==> src/rtl/block_ram_arbiter.sv <==
// Round-robin arbiter that shares one simple-dual-port block RAM among N requesters.
// Define BRAM_ARB_FWD_EN to forward same-cycle write data to a colliding read (write-first).
module block_ram_arbiter #(
  parameter  int W = 32,
  parameter  int L = 375,
  parameter  int N = 2,
  localparam int A = $clog2(L)
) (
  input  logic             clk,
  input  logic             rst,
  input  logic [N-1:0]     req_rd,
  input  logic [N*A-1:0]   req_rd_addr,
  output logic [N-1:0]     gnt_rd,
  output logic [N-1:0]     rd_valid,
  output logic [W-1:0]     rd_data,
  input  logic [N-1:0]     req_wr,
  input  logic [N*A-1:0]   req_wr_addr,
  input  logic [N*W-1:0]   req_wr_data,
  output logic [N-1:0]     gnt_wr,
  output logic [A-1:0]     ram_rd_addr,
  input  logic [W-1:0]     ram_rd_data,
  output logic [A-1:0]     ram_wr_addr,
  output logic             ram_wr_ena,
  output logic [W-1:0]     ram_wr_data
);

  localparam int PW = (N > 1) ? $clog2(N) : 1;

  // Returns {found, index}; scanning offsets high-to-low lets the nearest requester win.
  function automatic logic [PW:0] rr_pick(input logic [N-1:0] req, input logic [PW-1:0] ptr);
    logic [PW:0]   res;
    logic [PW-1:0] idx;
    res = '0;
    for (int k = N - 1; k >= 0; k--) begin
      idx = PW'((int'(ptr) + k) % N);
      if (req[idx]) res = {1'b1, idx};
    end
    return res;
  endfunction

  logic [A-1:0] rd_addr_a [N];
  logic [A-1:0] wr_addr_a [N];
  logic [W-1:0] wr_data_a [N];

  for (genvar gi = 0; gi < N; gi++) begin : g_unpack
    assign rd_addr_a[gi] = req_rd_addr[gi*A +: A];
    assign wr_addr_a[gi] = req_wr_addr[gi*A +: A];
    assign wr_data_a[gi] = req_wr_data[gi*W +: W];
  end

  logic [PW-1:0] rd_ptr_q, rd_ptr_d, wr_ptr_q, wr_ptr_d;
  logic [N-1:0]  rd_valid_q;
  logic          rd_oor_q;
  logic [PW:0]   rd_pick, wr_pick;
  logic          rd_found, wr_found;
  logic [PW-1:0] rd_idx, wr_idx;
  logic [A-1:0]  rd_addr_sel, wr_addr_sel;
  logic          rd_oor, wr_oor;

  assign rd_pick  = rr_pick(req_rd, rd_ptr_q);
  assign wr_pick  = rr_pick(req_wr, wr_ptr_q);
  assign rd_found = rd_pick[PW] & ~rst;
  assign wr_found = wr_pick[PW] & ~rst;
  assign rd_idx   = rd_pick[PW-1:0];
  assign wr_idx   = wr_pick[PW-1:0];

  assign rd_addr_sel = rd_addr_a[rd_idx];
  assign wr_addr_sel = wr_addr_a[wr_idx];
  assign rd_oor      = int'(rd_addr_sel) >= L;
  assign wr_oor      = int'(wr_addr_sel) >= L;

  assign gnt_rd = rd_found ? (N'(1) << rd_idx) : '0;
  assign gnt_wr = wr_found ? (N'(1) << wr_idx) : '0;

  assign ram_rd_addr = rd_found ? rd_addr_sel : '0;
  assign ram_wr_addr = wr_found ? wr_addr_sel : '0;
  assign ram_wr_data = wr_found ? wr_data_a[wr_idx] : '0;
  // Out-of-range writes are still granted for fairness but never reach the RAM.
  assign ram_wr_ena  = wr_found & ~wr_oor;

  assign rd_ptr_d = rd_found ? PW'((int'(rd_idx) + 1) % N) : rd_ptr_q;
  assign wr_ptr_d = wr_found ? PW'((int'(wr_idx) + 1) % N) : wr_ptr_q;

  assign rd_valid = rd_valid_q;

`ifdef BRAM_ARB_FWD_EN
  logic          fwd_q;
  logic [W-1:0]  fwd_data_q;
  logic          fwd_d;

  assign fwd_d   = rd_found & wr_found & ~wr_oor & (rd_addr_sel == wr_addr_sel);
  assign rd_data = rd_oor_q ? '0 : (fwd_q ? fwd_data_q : ram_rd_data);

  always_ff @(posedge clk) begin
    if (rst) begin
      fwd_q      <= 1'b0;
      fwd_data_q <= '0;
    end else begin
      fwd_q      <= fwd_d;
      fwd_data_q <= wr_data_a[wr_idx];
    end
  end
`else
  assign rd_data = rd_oor_q ? '0 : ram_rd_data;
`endif

  always_ff @(posedge clk) begin
    if (rst) begin
      rd_ptr_q   <= '0;
      wr_ptr_q   <= '0;
      rd_valid_q <= '0;
      rd_oor_q   <= 1'b0;
    end else begin
      rd_ptr_q   <= rd_ptr_d;
      wr_ptr_q   <= wr_ptr_d;
      rd_valid_q <= gnt_rd;
      rd_oor_q   <= rd_found & rd_oor;
    end
  end

endmodule
==> config.mk <==
export PLATFORM = asap7
export DESIGN_NAME = block_ram_arbiter
export DESIGN_NICKNAME = d
export VERILOG_FILES = /design/src/rtl/block_ram_arbiter.sv
export SDC_FILE = /design/constraint.sdc
export NUM_CORES = 1
export LEC_CHECK = 0
export ABC_CLOCK_PERIOD_IN_PS = 1200
export BUFFER_PORTS_ARGS = -buffer_cell BUFx3_ASAP7_75t_R
export CAP_MARGIN = 10
export CELL_PAD_IN_SITES_DETAIL_PLACEMENT = 0
export CELL_PAD_IN_SITES_GLOBAL_PLACEMENT = 2
export CORE_ASPECT_RATIO = 1.75
export CORE_MARGIN = 1
export CORE_UTILIZATION = 18
export CORNER = WC
export CTS_BUF_LIST = BUFx4_ASAP7_75t_R
export DETAILED_ROUTE_END_ITERATION = 12
export PLACE_DENSITY_LB_ADDON = 0.1
export RECOVER_POWER = 25
export SYNTH_ARGS = -nofsm -noshare
export SYNTH_HDL_FRONTEND = slang
export SYNTH_SLANG_ARGS = --single-unit
export TNS_END_PERCENT = 10
==> constraint.sdc <==
# times in ps, capacitances in fF
create_clock -name clk -period 1200 [get_ports clk]
set_input_delay 300 -clock clk [delete_from_list [all_inputs] [get_ports clk]]
set_output_delay 300 -clock clk [all_outputs]
set_load 1 [all_outputs]
==> results of run 1 <==
## area by class of cell
type | count | area [um^2]
timing repair buffer | 229 | 19.74
tap | 112 | 3.266
inverter | 9 | 0.4374
multi-input combinational | 224 | 20.35
clock buffer | 4 | 0.4082
fill | 770 | 86.61
sequential | 5 | 1.458
## metal layers
layer / vias up / global-route usage / routed length, um
M1: 1314 / - / -
M2: 1461 / 0.1204 / 318
M3: 253 / 0.1349 / 479
M4: 154 / 0.02621 / 141
M5: 2 / 0.06174 / 170
M6: 2 / 0 / 0
M7: - / 0 / 0
## logic make-up after synthesis
logic type | share of synthesized area
AND/OR/NAND/NOR | 0.5754
flip-flops | 0.06006
buffers and inverters | 0.09910
AO/OA/AOI/OAI | 0.2655
## per-stage QoR
| step | cell area, um^2 | hold WS, ps | worst slack, ps |
|---|---|---|---|
| 2_1_floorplan | 24.28 | 123.3 | 366.0 |
| 3_3_place_gp | 45.61 | 127.7 | 240.4 |
| 3_5_place_dp | 45.61 | 129.3 | 234.9 |
| 4_1_cts | 46.01 | 130.8 | 233.6 |
| 5_1_grt | 45.66 | 132.6 | 217.4 |
| 6_report | 45.66 | 126.1 | 241.3 |
## final timing paths
kind | slack, ps | endpoint | depth (start not counted) | startpoint
worst max-delay path | 241 | ram_wr_ena | 7 | req_wr[0]
worst min-delay path | 126 | rd_ptr_q | 2 | rd_ptr_q
worst max register to register | 855 | rd_oor_q | 4 | rd_ptr_q
worst min register to register | 126 | rd_ptr_q | 2 | rd_ptr_q
## layout by cell type (no fill, tap or decap)
cell type and instances:
AND2x2 84, AND2x4 1, AND3x1 53, AND5x1 2
AO21x1 42, AO221x1 1, AO222x2 1, AO22x1 1
BUFx2 22, BUFx3 206, BUFx4 4, BUFx5 1
DFFHQNx1 5, INVx1 8, INVx4 1, NAND2x1 9
NOR2x1 1, OA211x2 2, OA21x2 17, OAI21x1 3
OR3x1 4, OR4x1 2, OR4x2 1
## worst max-delay path, cell delays in order
cell and delay, ps:
BUFx3 26, NAND2x1 22, BUFx2 112, AO221x1 84
NAND2x1 16, OA211x2 49, BUFx3 31
## flip-flops by register name, indices dropped and copies added, names as in the netlist
name and cells:
wr_ptr_q 1, rd_valid 2, rd_oor_q 1, rd_ptr_q 1
## power breakdown
group / leakage (nW) / switching, mW / internal [mW]
logic: 638 / 0.0109 / 0.0206
registers: 14.0 / 0.000434 / 0.00417
clock network: 6.60 / 0.00152 / 0.00463
total: 659 / 0.0128 / 0.0294
==> impl_metrics.py, run 1 <==
metrics = {
    "synth": {
        "synth_top_cells_by_area": "AND2x2 (30%), AND3x1 (19%), AO21x1 (15%)",
        "synth_top_cell_by_area": "AND2x2",
        "netlist_area_um2": 24.28,
        "synthCells": 262,
        "synth_async_sr_flop_share": 0,
        "synth_top_cells_by_count": "AND2x2 (84), AND3x1 (53), AO21x1 (42), BUFx2 (17), OA21x2 (17)",
        "synth-seq-cells": 5,
        "netlist.area_leader.share": 0.3027,
        "yosysMostFrequentCell": "AND2x2",
        "synth_nets": 400,
        "ys_seq_area_frac": 0.06006,
        "yosysWarnings": 1,
        "synth_area_per_cell_um2": 0.09266,
        "synth_cell_types": 23,
        "ys.flop_type": "DFFHQNx1",
    },
    "clock_network": {
        "cts_resized": 0,
        "clock_sinks": 5,
        "cts_tree": "built",
        "ctsHoldBuffers": 0,
        "postCtsSetupBuffers": 0,
        "clk_latency_ps": 64,
        "cts-htree-levels": 1,
        "cts.clk_slew.worst_paths_ps": 17,
        "cts-buffers-inserted": 3,
        "cts_root_buf": "BUFx4",
        "clockBufferDepth": 2,
    },
    "run_status": {
        "outcome": "finished, final reports clean",
    },
    "floorplan": {
        "initial_utilization": 0.1835,
        "coreArea_um2": 132.3,
        "die_y_um": 17.36,
        "rows": 56,
        "die_area_um2": 187.1,
        "fp.dieW_um": 10.78,
        "io_pins": 227,
    },
    "layout": {
        "antennaDiodeCount": 0,
        "nNetsFinal": 610,
        "fin_cells": 583,
        "final_core_util": 0.3452,
        "drive_gt1_frac": 0.7219,
        "syn_to_final_growth_pct": 88.11,
    },
    "place": {
        "place_congestion": 0.5430,
        "dp_cells": 579,
        "port_buffers": 226,
        "dp_hpwl_um": 963.5,
    },
    "timing": {
        "finalCriticalPeriod_ps": 958.7,
        "final_max_slew_viol_count": 0,
        "fmax_mhz": 1043,
        "setup_tns_ps": 0,
        "fin_crit_sh": 0.7989,
        "skew_ps": 1.255,
        "worst_pin_slew_ps": 272.4,
        "max_slew_margin": 0.1488,
        "hold_viol": 0,
        "rsz0062_at_grt": "no",
        "finalSetupViolations": 0,
    },
    "critical_path": {
        "worstPathRequired_ps": 900,
        "cp_max_fo": 41,
        "startpoint_type": "input port",
        "end_kind": "primary output",
        "cp_data_arrival_time_ps": 659,
        "crit_type": "input port to primary output",
    },
    "drt": {
        "via_count": 3186,
        "drt_wl_total_um": 1111,
        "drt-initial-drc-count": 55,
        "route.detailed.drc": 0,
        "drt-pass1-iter-count": 2,
        "viasPerCell": 5.465,
        "wl_per_cell_um": 1.906,
        "ant_nets": 0,
    },
    "run": {
        "maxCapViolCount": 0,
    },
    "grt": {
        "grt_first_pass_wirelength_um": 1642,
        "grt_usage": 0.06958,
        "grt-ovfl-total": 0,
        "grt_pass1_vias": 3334,
        "grt_max_degree": 44,
    },
    "pwr": {
        "leakage_nw": 658.7,
        "p_per_area_mw_per_mm2": 938.0,
        "peakVddDrop_v": 0.0002574,
        "total_power_mw": 0.04283,
    },
    "worst_hold_path": {
        "holdCritPathClass": "flop to flop",
    },
}
Power figures use the tool's default switching activity.
==> run 2: changes to the inputs <==
--- a/config.mk
+++ b/config.mk
@@ -5,14 +5,15 @@
 export SDC_FILE = /design/constraint.sdc
 export NUM_CORES = 1
 export LEC_CHECK = 0
-export ABC_CLOCK_PERIOD_IN_PS = 1200
+export ABC_AREA = 1
+export ABC_CLOCK_PERIOD_IN_PS = 825
 export BUFFER_PORTS_ARGS = -buffer_cell BUFx3_ASAP7_75t_R
 export CAP_MARGIN = 10
 export CELL_PAD_IN_SITES_DETAIL_PLACEMENT = 0
 export CELL_PAD_IN_SITES_GLOBAL_PLACEMENT = 2
 export CORE_ASPECT_RATIO = 1.75
 export CORE_MARGIN = 1
-export CORE_UTILIZATION = 18
+export CORE_UTILIZATION = 14
 export CORNER = WC
 export CTS_BUF_LIST = BUFx4_ASAP7_75t_R
 export DETAILED_ROUTE_END_ITERATION = 12
==> constraint.sdc (replaced) <==
# times in ps, capacitances in fF
create_clock -name clk -period 825 [get_ports clk]
set_input_delay 206.25 -clock clk [delete_from_list [all_inputs] [get_ports clk]]
set_output_delay 206.25 -clock clk [all_outputs]
set_load 1 [all_outputs]
==> run 2 against run 1 <==
Net effect:
- cell area is 2.6% lower
- global-route usage is 1.1 points lower
- first-iteration DRC count is 78% lower
- critical path depth is 3 higher
- clock power is 48% higher
- sequential power is 37% higher
- register-to-register slack worse by 370 ps
- sequential cell count stayed put
- via count is 8.6% lower
- setup slack worse by 170 ps
- critical path type unchanged
- critical endpoint unchanged
- largest cell class is now buffers
==> impl_metrics.py, run 2 <==
metrics = {
    "run_status": {
        "outcome": "finished, final reports clean",
    },
    "synth": {
        "netlist.area_leader.share": 0.2973,
        "synth_top_cells_by_count": "OA21x2 (66), AND2x2 (39), INVx1 (23), NOR2x1 (17), OAI21x1 (17)",
        "synth-seq-cells": 5,
        "synth_cell_types": 21,
        "ys_seq_area_frac": 0.06435,
        "ys.flop_type": "DFFHQNx1",
        "synth_area_per_cell_um2": 0.09937,
        "yosysMostFrequentCell": "OA21x2",
        "synthCells": 228,
        "yosysWarnings": 1,
        "netlist_area_um2": 22.66,
        "synth_top_cell_by_area": "OA21x2",
        "synth_nets": 366,
        "synth_top_cells_by_area": "OA21x2 (30%), AND2x2 (15%), OAI21x1 (8.8%)",
        "synth_async_sr_flop_share": 0,
    },
    "layout": {
        "nFillCells": 869,
        "stdcell_area_um2": 44.50,
        "fin_cells": 565,
        "drive_gt1_frac": 0.7914,
        "syn_to_final_growth_pct": 96.40,
        "largest_register_ffs": 2,
        "nNetsFinal": 580,
        "final_cell_mix": "BUFx3 (207), OA21x2 (66), AND2x2 (40)",
        "layout_commonest_cell": "BUFx3",
        "antennaDiodeCount": 0,
    },
    "floorplan": {
        "die_y_um": 18.83,
        "coreArea_um2": 160.0,
        "rows": 62,
        "io_pins": 227,
        "die_area_um2": 218.7,
        "initial_utilization": 0.1416,
        "fp.dieW_um": 11.62,
    },
    "timing": {
        "skew_ps": 1.166,
        "finalCriticalPeriod_ps": 748.9,
        "rsz0062_at_grt": "no",
        "setup_tns_ps": 0,
        "max_slew_margin": 0.4591,
        "final_max_slew_viol_count": 0,
        "fin_crit_sh": 0.9077,
        "fmax_mhz": 1335,
        "worst_pin_slew_ps": 173.1,
        "finalSetupViolations": 0,
        "hold_viol": 0,
        "hold-worst-slack_ps": 125.0,
    },
    "clock_network": {
        "clock_sinks": 5,
        "cts-buffers-inserted": 3,
        "cts_resized": 0,
        "clk_latency_ps": 64,
        "cts.clk_slew.worst_paths_ps": 17,
        "postCtsSetupBuffers": 0,
        "clockBufferDepth": 2,
        "cts-htree-levels": 1,
        "cts_tree": "built",
        "cts_root_buf": "BUFx4",
        "ctsHoldBuffers": 0,
    },
    "drt": {
        "route.detailed.drc": 0,
        "drt-pass1-iter-count": 3,
        "drt_wl_total_um": 1095,
        "viasPerCell": 5.156,
        "wl_per_cell_um": 1.938,
        "via_count": 2913,
        "drt-initial-drc-count": 12,
        "ant_nets": 0,
    },
    "place": {
        "dp_hpwl_um": 981.7,
        "dp_cells": 561,
        "placed_area_um2": 44.50,
        "port_buffers": 226,
        "place_congestion": 0.5948,
    },
    "pwr": {
        "peakVddDrop_v": 0.0003442,
        "leakage_nw": 616.8,
        "pwr-share-seq": 0.101,
        "p_clk_frac": 0.145,
        "combPwrFrac": 0.754,
        "p_int_mw": 0.04178,
        "p_sw_mw": 0.02024,
        "p_per_area_mw_per_mm2": 1408,
        "total_power_mw": 0.06263,
        "swShare": 0.3231,
    },
    "critical_path": {
        "crit_type": "input port to primary output",
        "end_kind": "primary output",
        "worstPathRequired_ps": 619,
        "cp_max_fo": 44,
        "startpoint_type": "input port",
        "cp_data_arrival_time_ps": 543,
    },
    "grt": {
        "grt_usage": 0.05876,
        "grt_max_degree": 45,
        "grt_pass1_vias": 2984,
        "grt_first_pass_wirelength_um": 1619,
        "grt-ovfl-total": 0,
    },
    "run": {
        "maxCapViolCount": 0,
    },
    "worst_hold_path": {
        "holdCritPathClass": "flop to flop",
    },
}
run 2: changes by cell type after synthesis, moves of 6 or more:
| cell | delta |
|---|---|
| AND2x2 | -45 |
| AND3x1 | -50 |
| AO21x1 | -34 |
| INVx1 | +15 |
| NAND3x1 | +6 |
| NOR2x1 | +16 |
| OA21x2 | +49 |
| OAI21x1 | +14 |
run 2: per-stage QoR:
stage	util	setup slack, ps
CTS	0.2807	86.73
global placement	0.2781	90.15
finish	0.2781	76.12
detailed placement	0.2781	87.43
global route	0.2781	52.35
floorplan	-	206.6
run 2: cells by family (layout without fill, tap and decap cells):
logic type	count (synthesis)	in the layout	synth area share
and+or+nand+nor	79	79	0.3468
AOI/OAI and AO/OA	97	97	0.4466
buffers and inverters	47	260	0.1422
DFF	5	5	0.06435
run 2: power by group through the flow:
stage	logic [mW]	clock network (mW)	registers (mW)
after floorplan	0.0246	0	0.00651
after global placement	0.0491	0	0.00647
after CTS	0.0490	0.00925	0.00633
after global routing	0.0498	0.00960	0.00634
final	0.0472	0.00910	0.00633
after detailed placement	0.0488	0	0.00647
run 2: path summary, 6_finish.rpt:
path         startpoint          to  slack, ps  cells past startpoint
max           req_wr[0]  ram_wr_ena         76                     10
min            rd_ptr_q    rd_ptr_q        125                      2
max reg2reg    rd_ptr_q    rd_oor_q        489                      7
min reg2reg    rd_ptr_q    rd_ptr_q        125                      2
run 2: per-layer routing:
layer | wire length [um] | global-route usage
M4 | 149 | 0.03455
M2 | 317 | 0.09543
M5 | 166 | 0.05027
M6 | 0 | 0
M3 | 461 | 0.1112
M7 | 0 | 0
run 2: layout make-up:
class                           count  area [um^2]  area share
Multi-Input combinational cell    176        17.86      0.4014
Tap cell                          124        3.616     0.08126
Timing Repair Buffer              231        19.97      0.4489
Clock buffer                        4       0.4082    0.009174
Sequential cell                     5        1.458     0.03277
Inverter                           25        1.181     0.02654
run 2: critical path, cell delays in order:
cell	delay (ps)
BUFx3	28
NAND2x2	31
NAND2x1	47
BUFx6f	64
NAND2x1	36
OAI21x1	27
AOI21x1	25
OAI21x1	18
AOI21x1	20
BUFx3	31
==> run 3: changes to the inputs <==
--- a/config.mk
+++ b/config.mk
@@ -6,14 +6,14 @@
 export NUM_CORES = 1
 export LEC_CHECK = 0
 export ABC_AREA = 1
-export ABC_CLOCK_PERIOD_IN_PS = 825
+export ABC_CLOCK_PERIOD_IN_PS = 900
 export BUFFER_PORTS_ARGS = -buffer_cell BUFx3_ASAP7_75t_R
 export CAP_MARGIN = 10
 export CELL_PAD_IN_SITES_DETAIL_PLACEMENT = 0
 export CELL_PAD_IN_SITES_GLOBAL_PLACEMENT = 2
 export CORE_ASPECT_RATIO = 1.75
 export CORE_MARGIN = 1
-export CORE_UTILIZATION = 14
+export CORE_UTILIZATION = 17
 export CORNER = WC
 export CTS_BUF_LIST = BUFx4_ASAP7_75t_R
 export DETAILED_ROUTE_END_ITERATION = 12
@@ -22,4 +22,3 @@
 export SYNTH_ARGS = -nofsm -noshare
 export SYNTH_HDL_FRONTEND = slang
 export SYNTH_SLANG_ARGS = --single-unit
-export TNS_END_PERCENT = 10
==> constraint.sdc (replaced) <==
# times in ps, capacitances in fF
create_clock -name clk -period 900 [get_ports clk]
set_input_delay 225 -clock clk [delete_from_list [all_inputs] [get_ports clk]]
set_output_delay 225 -clock clk [all_outputs]
set_load 1 [all_outputs]
==> run 3 against run 2 <==
Net effect:
- cell count is 2.3% lower
- setup slack got worse by 3.4 ps
- sequential power down 1%
- power decreased by 8.5%
- first-iteration DRC count grew to 3.3 times the previous value
- clock skew is 0.11 ps higher
- hold slack got worse by 2.4 ps
- largest cell class unchanged
==> impl_metrics.py, run 3 (synthesis results as in run 2) <==
metrics = {
    "layout": {
        "layout_commonest_cell": "BUFx3",
        "fin_cells": 552,
        "final_cell_mix": "BUFx3 (207), OA21x2 (66), AND2x2 (40)",
        "syn_to_final_growth_pct": 94.47,
        "antennaDiodeCount": 0,
        "largest_register_ffs": 2,
        "drive_gt1_frac": 0.7932,
        "nNetsFinal": 579,
    },
    "clock_network": {
        "cts-buffers-inserted": 3,
        "cts_resized": 0,
        "cts_root_buf": "BUFx4",
        "postCtsSetupBuffers": 0,
        "cts.clk_slew.worst_paths_ps": 17,
        "clock_sinks": 5,
        "cts_tree": "built",
        "clockBufferDepth": 2,
        "cts-htree-levels": 1,
        "clk_latency_ps": 64,
        "ctsHoldBuffers": 0,
    },
    "timing": {
        "max_slew_margin": 0.1600,
        "final_max_slew_viol_count": 0,
        "hold_viol": 0,
        "setup_tns_ps": 0,
        "rsz0062_at_grt": "no",
        "finalCriticalPeriod_ps": 827.3,
        "hold-worst-slack_ps": 122.6,
        "fin_crit_sh": 0.9192,
        "finalSetupViolations": 0,
        "fmax_mhz": 1209,
        "worst_pin_slew_ps": 268.8,
        "skew_ps": 1.275,
    },
    "floorplan": {
        "die_y_um": 17.27,
        "initial_utilization": 0.1724,
        "fp.dieW_um": 10.73,
        "rows": 56,
        "io_pins": 227,
        "die_area_um2": 185.2,
        "coreArea_um2": 131.5,
    },
    "drt": {
        "drt-initial-drc-count": 39,
        "drt-pass1-iter-count": 2,
        "wl_per_cell_um": 1.851,
        "ant_nets": 0,
        "viasPerCell": 5.161,
        "via_count": 2849,
        "drt_wl_total_um": 1022,
        "route.detailed.drc": 0,
    },
    "grt": {
        "grt_max_degree": 33,
        "grt_pass1_vias": 2930,
        "grt_first_pass_wirelength_um": 1507,
        "grt_usage": 0.06467,
        "grt-ovfl-total": 0,
    },
    "critical_path": {
        "cp_cell_sequence": "BUFx3, NAND2x2, NAND2x2, BUFx2, OA21x2, OA21x2, BUFx3",
        "cp_max_fo": 26,
        "crit_path_max_incr_delay_ps": 107,
        "cp_data_arrival_time_ps": 602,
        "cpMaxStageDelayCell": "BUFx2",
        "worst-path-buf-inv": 3,
        "worstPathRequired_ps": 675,
        "crit_cells": 7,
        "startpoint_type": "input port",
        "reg2reg_depth": 7,
        "crit_family": "buffers and inverters",
        "crit_type": "input port to primary output",
        "end_kind": "primary output",
    },
    "place": {
        "dp_cells": 548,
        "port_buffers": 226,
        "dp_hpwl_um": 909,
        "place_congestion": 0.5400,
    },
    "worst_hold_path": {
        "holdCritPathClass": "flop to flop",
        "min_path_cells": 2,
    },
    "pwr": {
        "leakage_nw": 614.2,
        "total_power_mw": 0.05734,
        "p_per_area_mw_per_mm2": 1301,
        "peakVddDrop_v": 0.0002399,
    },
    "run": {
        "maxCapViolCount": 0,
    },
    "run_status": {
        "outcome": "finished, final reports clean",
    },
}
-- run 3: final cells by class --
cell class                      instances  area (um^2)
Multi-Input combinational cell        176        17.92
Clock buffer                            4       0.4082
Tap cell                              112        3.266
Fill cell                             739        87.39
Inverter                               25        1.181
Sequential cell                         5        1.458
Timing Repair Buffer                  230        19.83
-- run 3: worst min-delay path, delay by kind of cell, from the launching register on --
kind | cells | cell delay (ps)
buf+inv | 1 | 15
flops | 1 | 78
compound gates | 1 | 47
-- run 3: stage by stage --
step                      cell area [um^2]  utilization  setup WS, ps
after floorplan                      22.66            -         244.1
after global placement               44.00       0.3347         67.39
after detailed placement             44.00       0.3347         65.44
after CTS                            44.41       0.3378         65.61
after global routing                 44.06       0.3352         45.18
final                                44.06       0.3352         72.69
-- run 3: final timing paths --
kind / start / end / slack (ps)
max reg2reg: rd_ptr_q / rd_oor_q / 566
min: rd_ptr_q / rd_ptr_q / 123
min reg2reg: rd_ptr_q / rd_ptr_q / 123
max: req_wr[0] / ram_wr_data[15] / 73
-- run 3: per-layer routing --
metal  wire length [um]  vias to the layer above  global-route usage  share of wire
M1                    -                     1172                   -              -
M2                  275                     1288              0.1090           0.27
M3                  448                      259              0.1273           0.44
M4                  169                      130             0.03768           0.17
M5                  128                        0             0.04513           0.13
M6                    0                        0                   0              0
M7                    0                        -                   0              0
-- run 3: report_power, final --
part           internal (mW)  total [mW]  switching, mW
Combinational         0.0265      0.0427         0.0156
Sequential           0.00559     0.00625       0.000641
Clock                0.00617     0.00838        0.00220
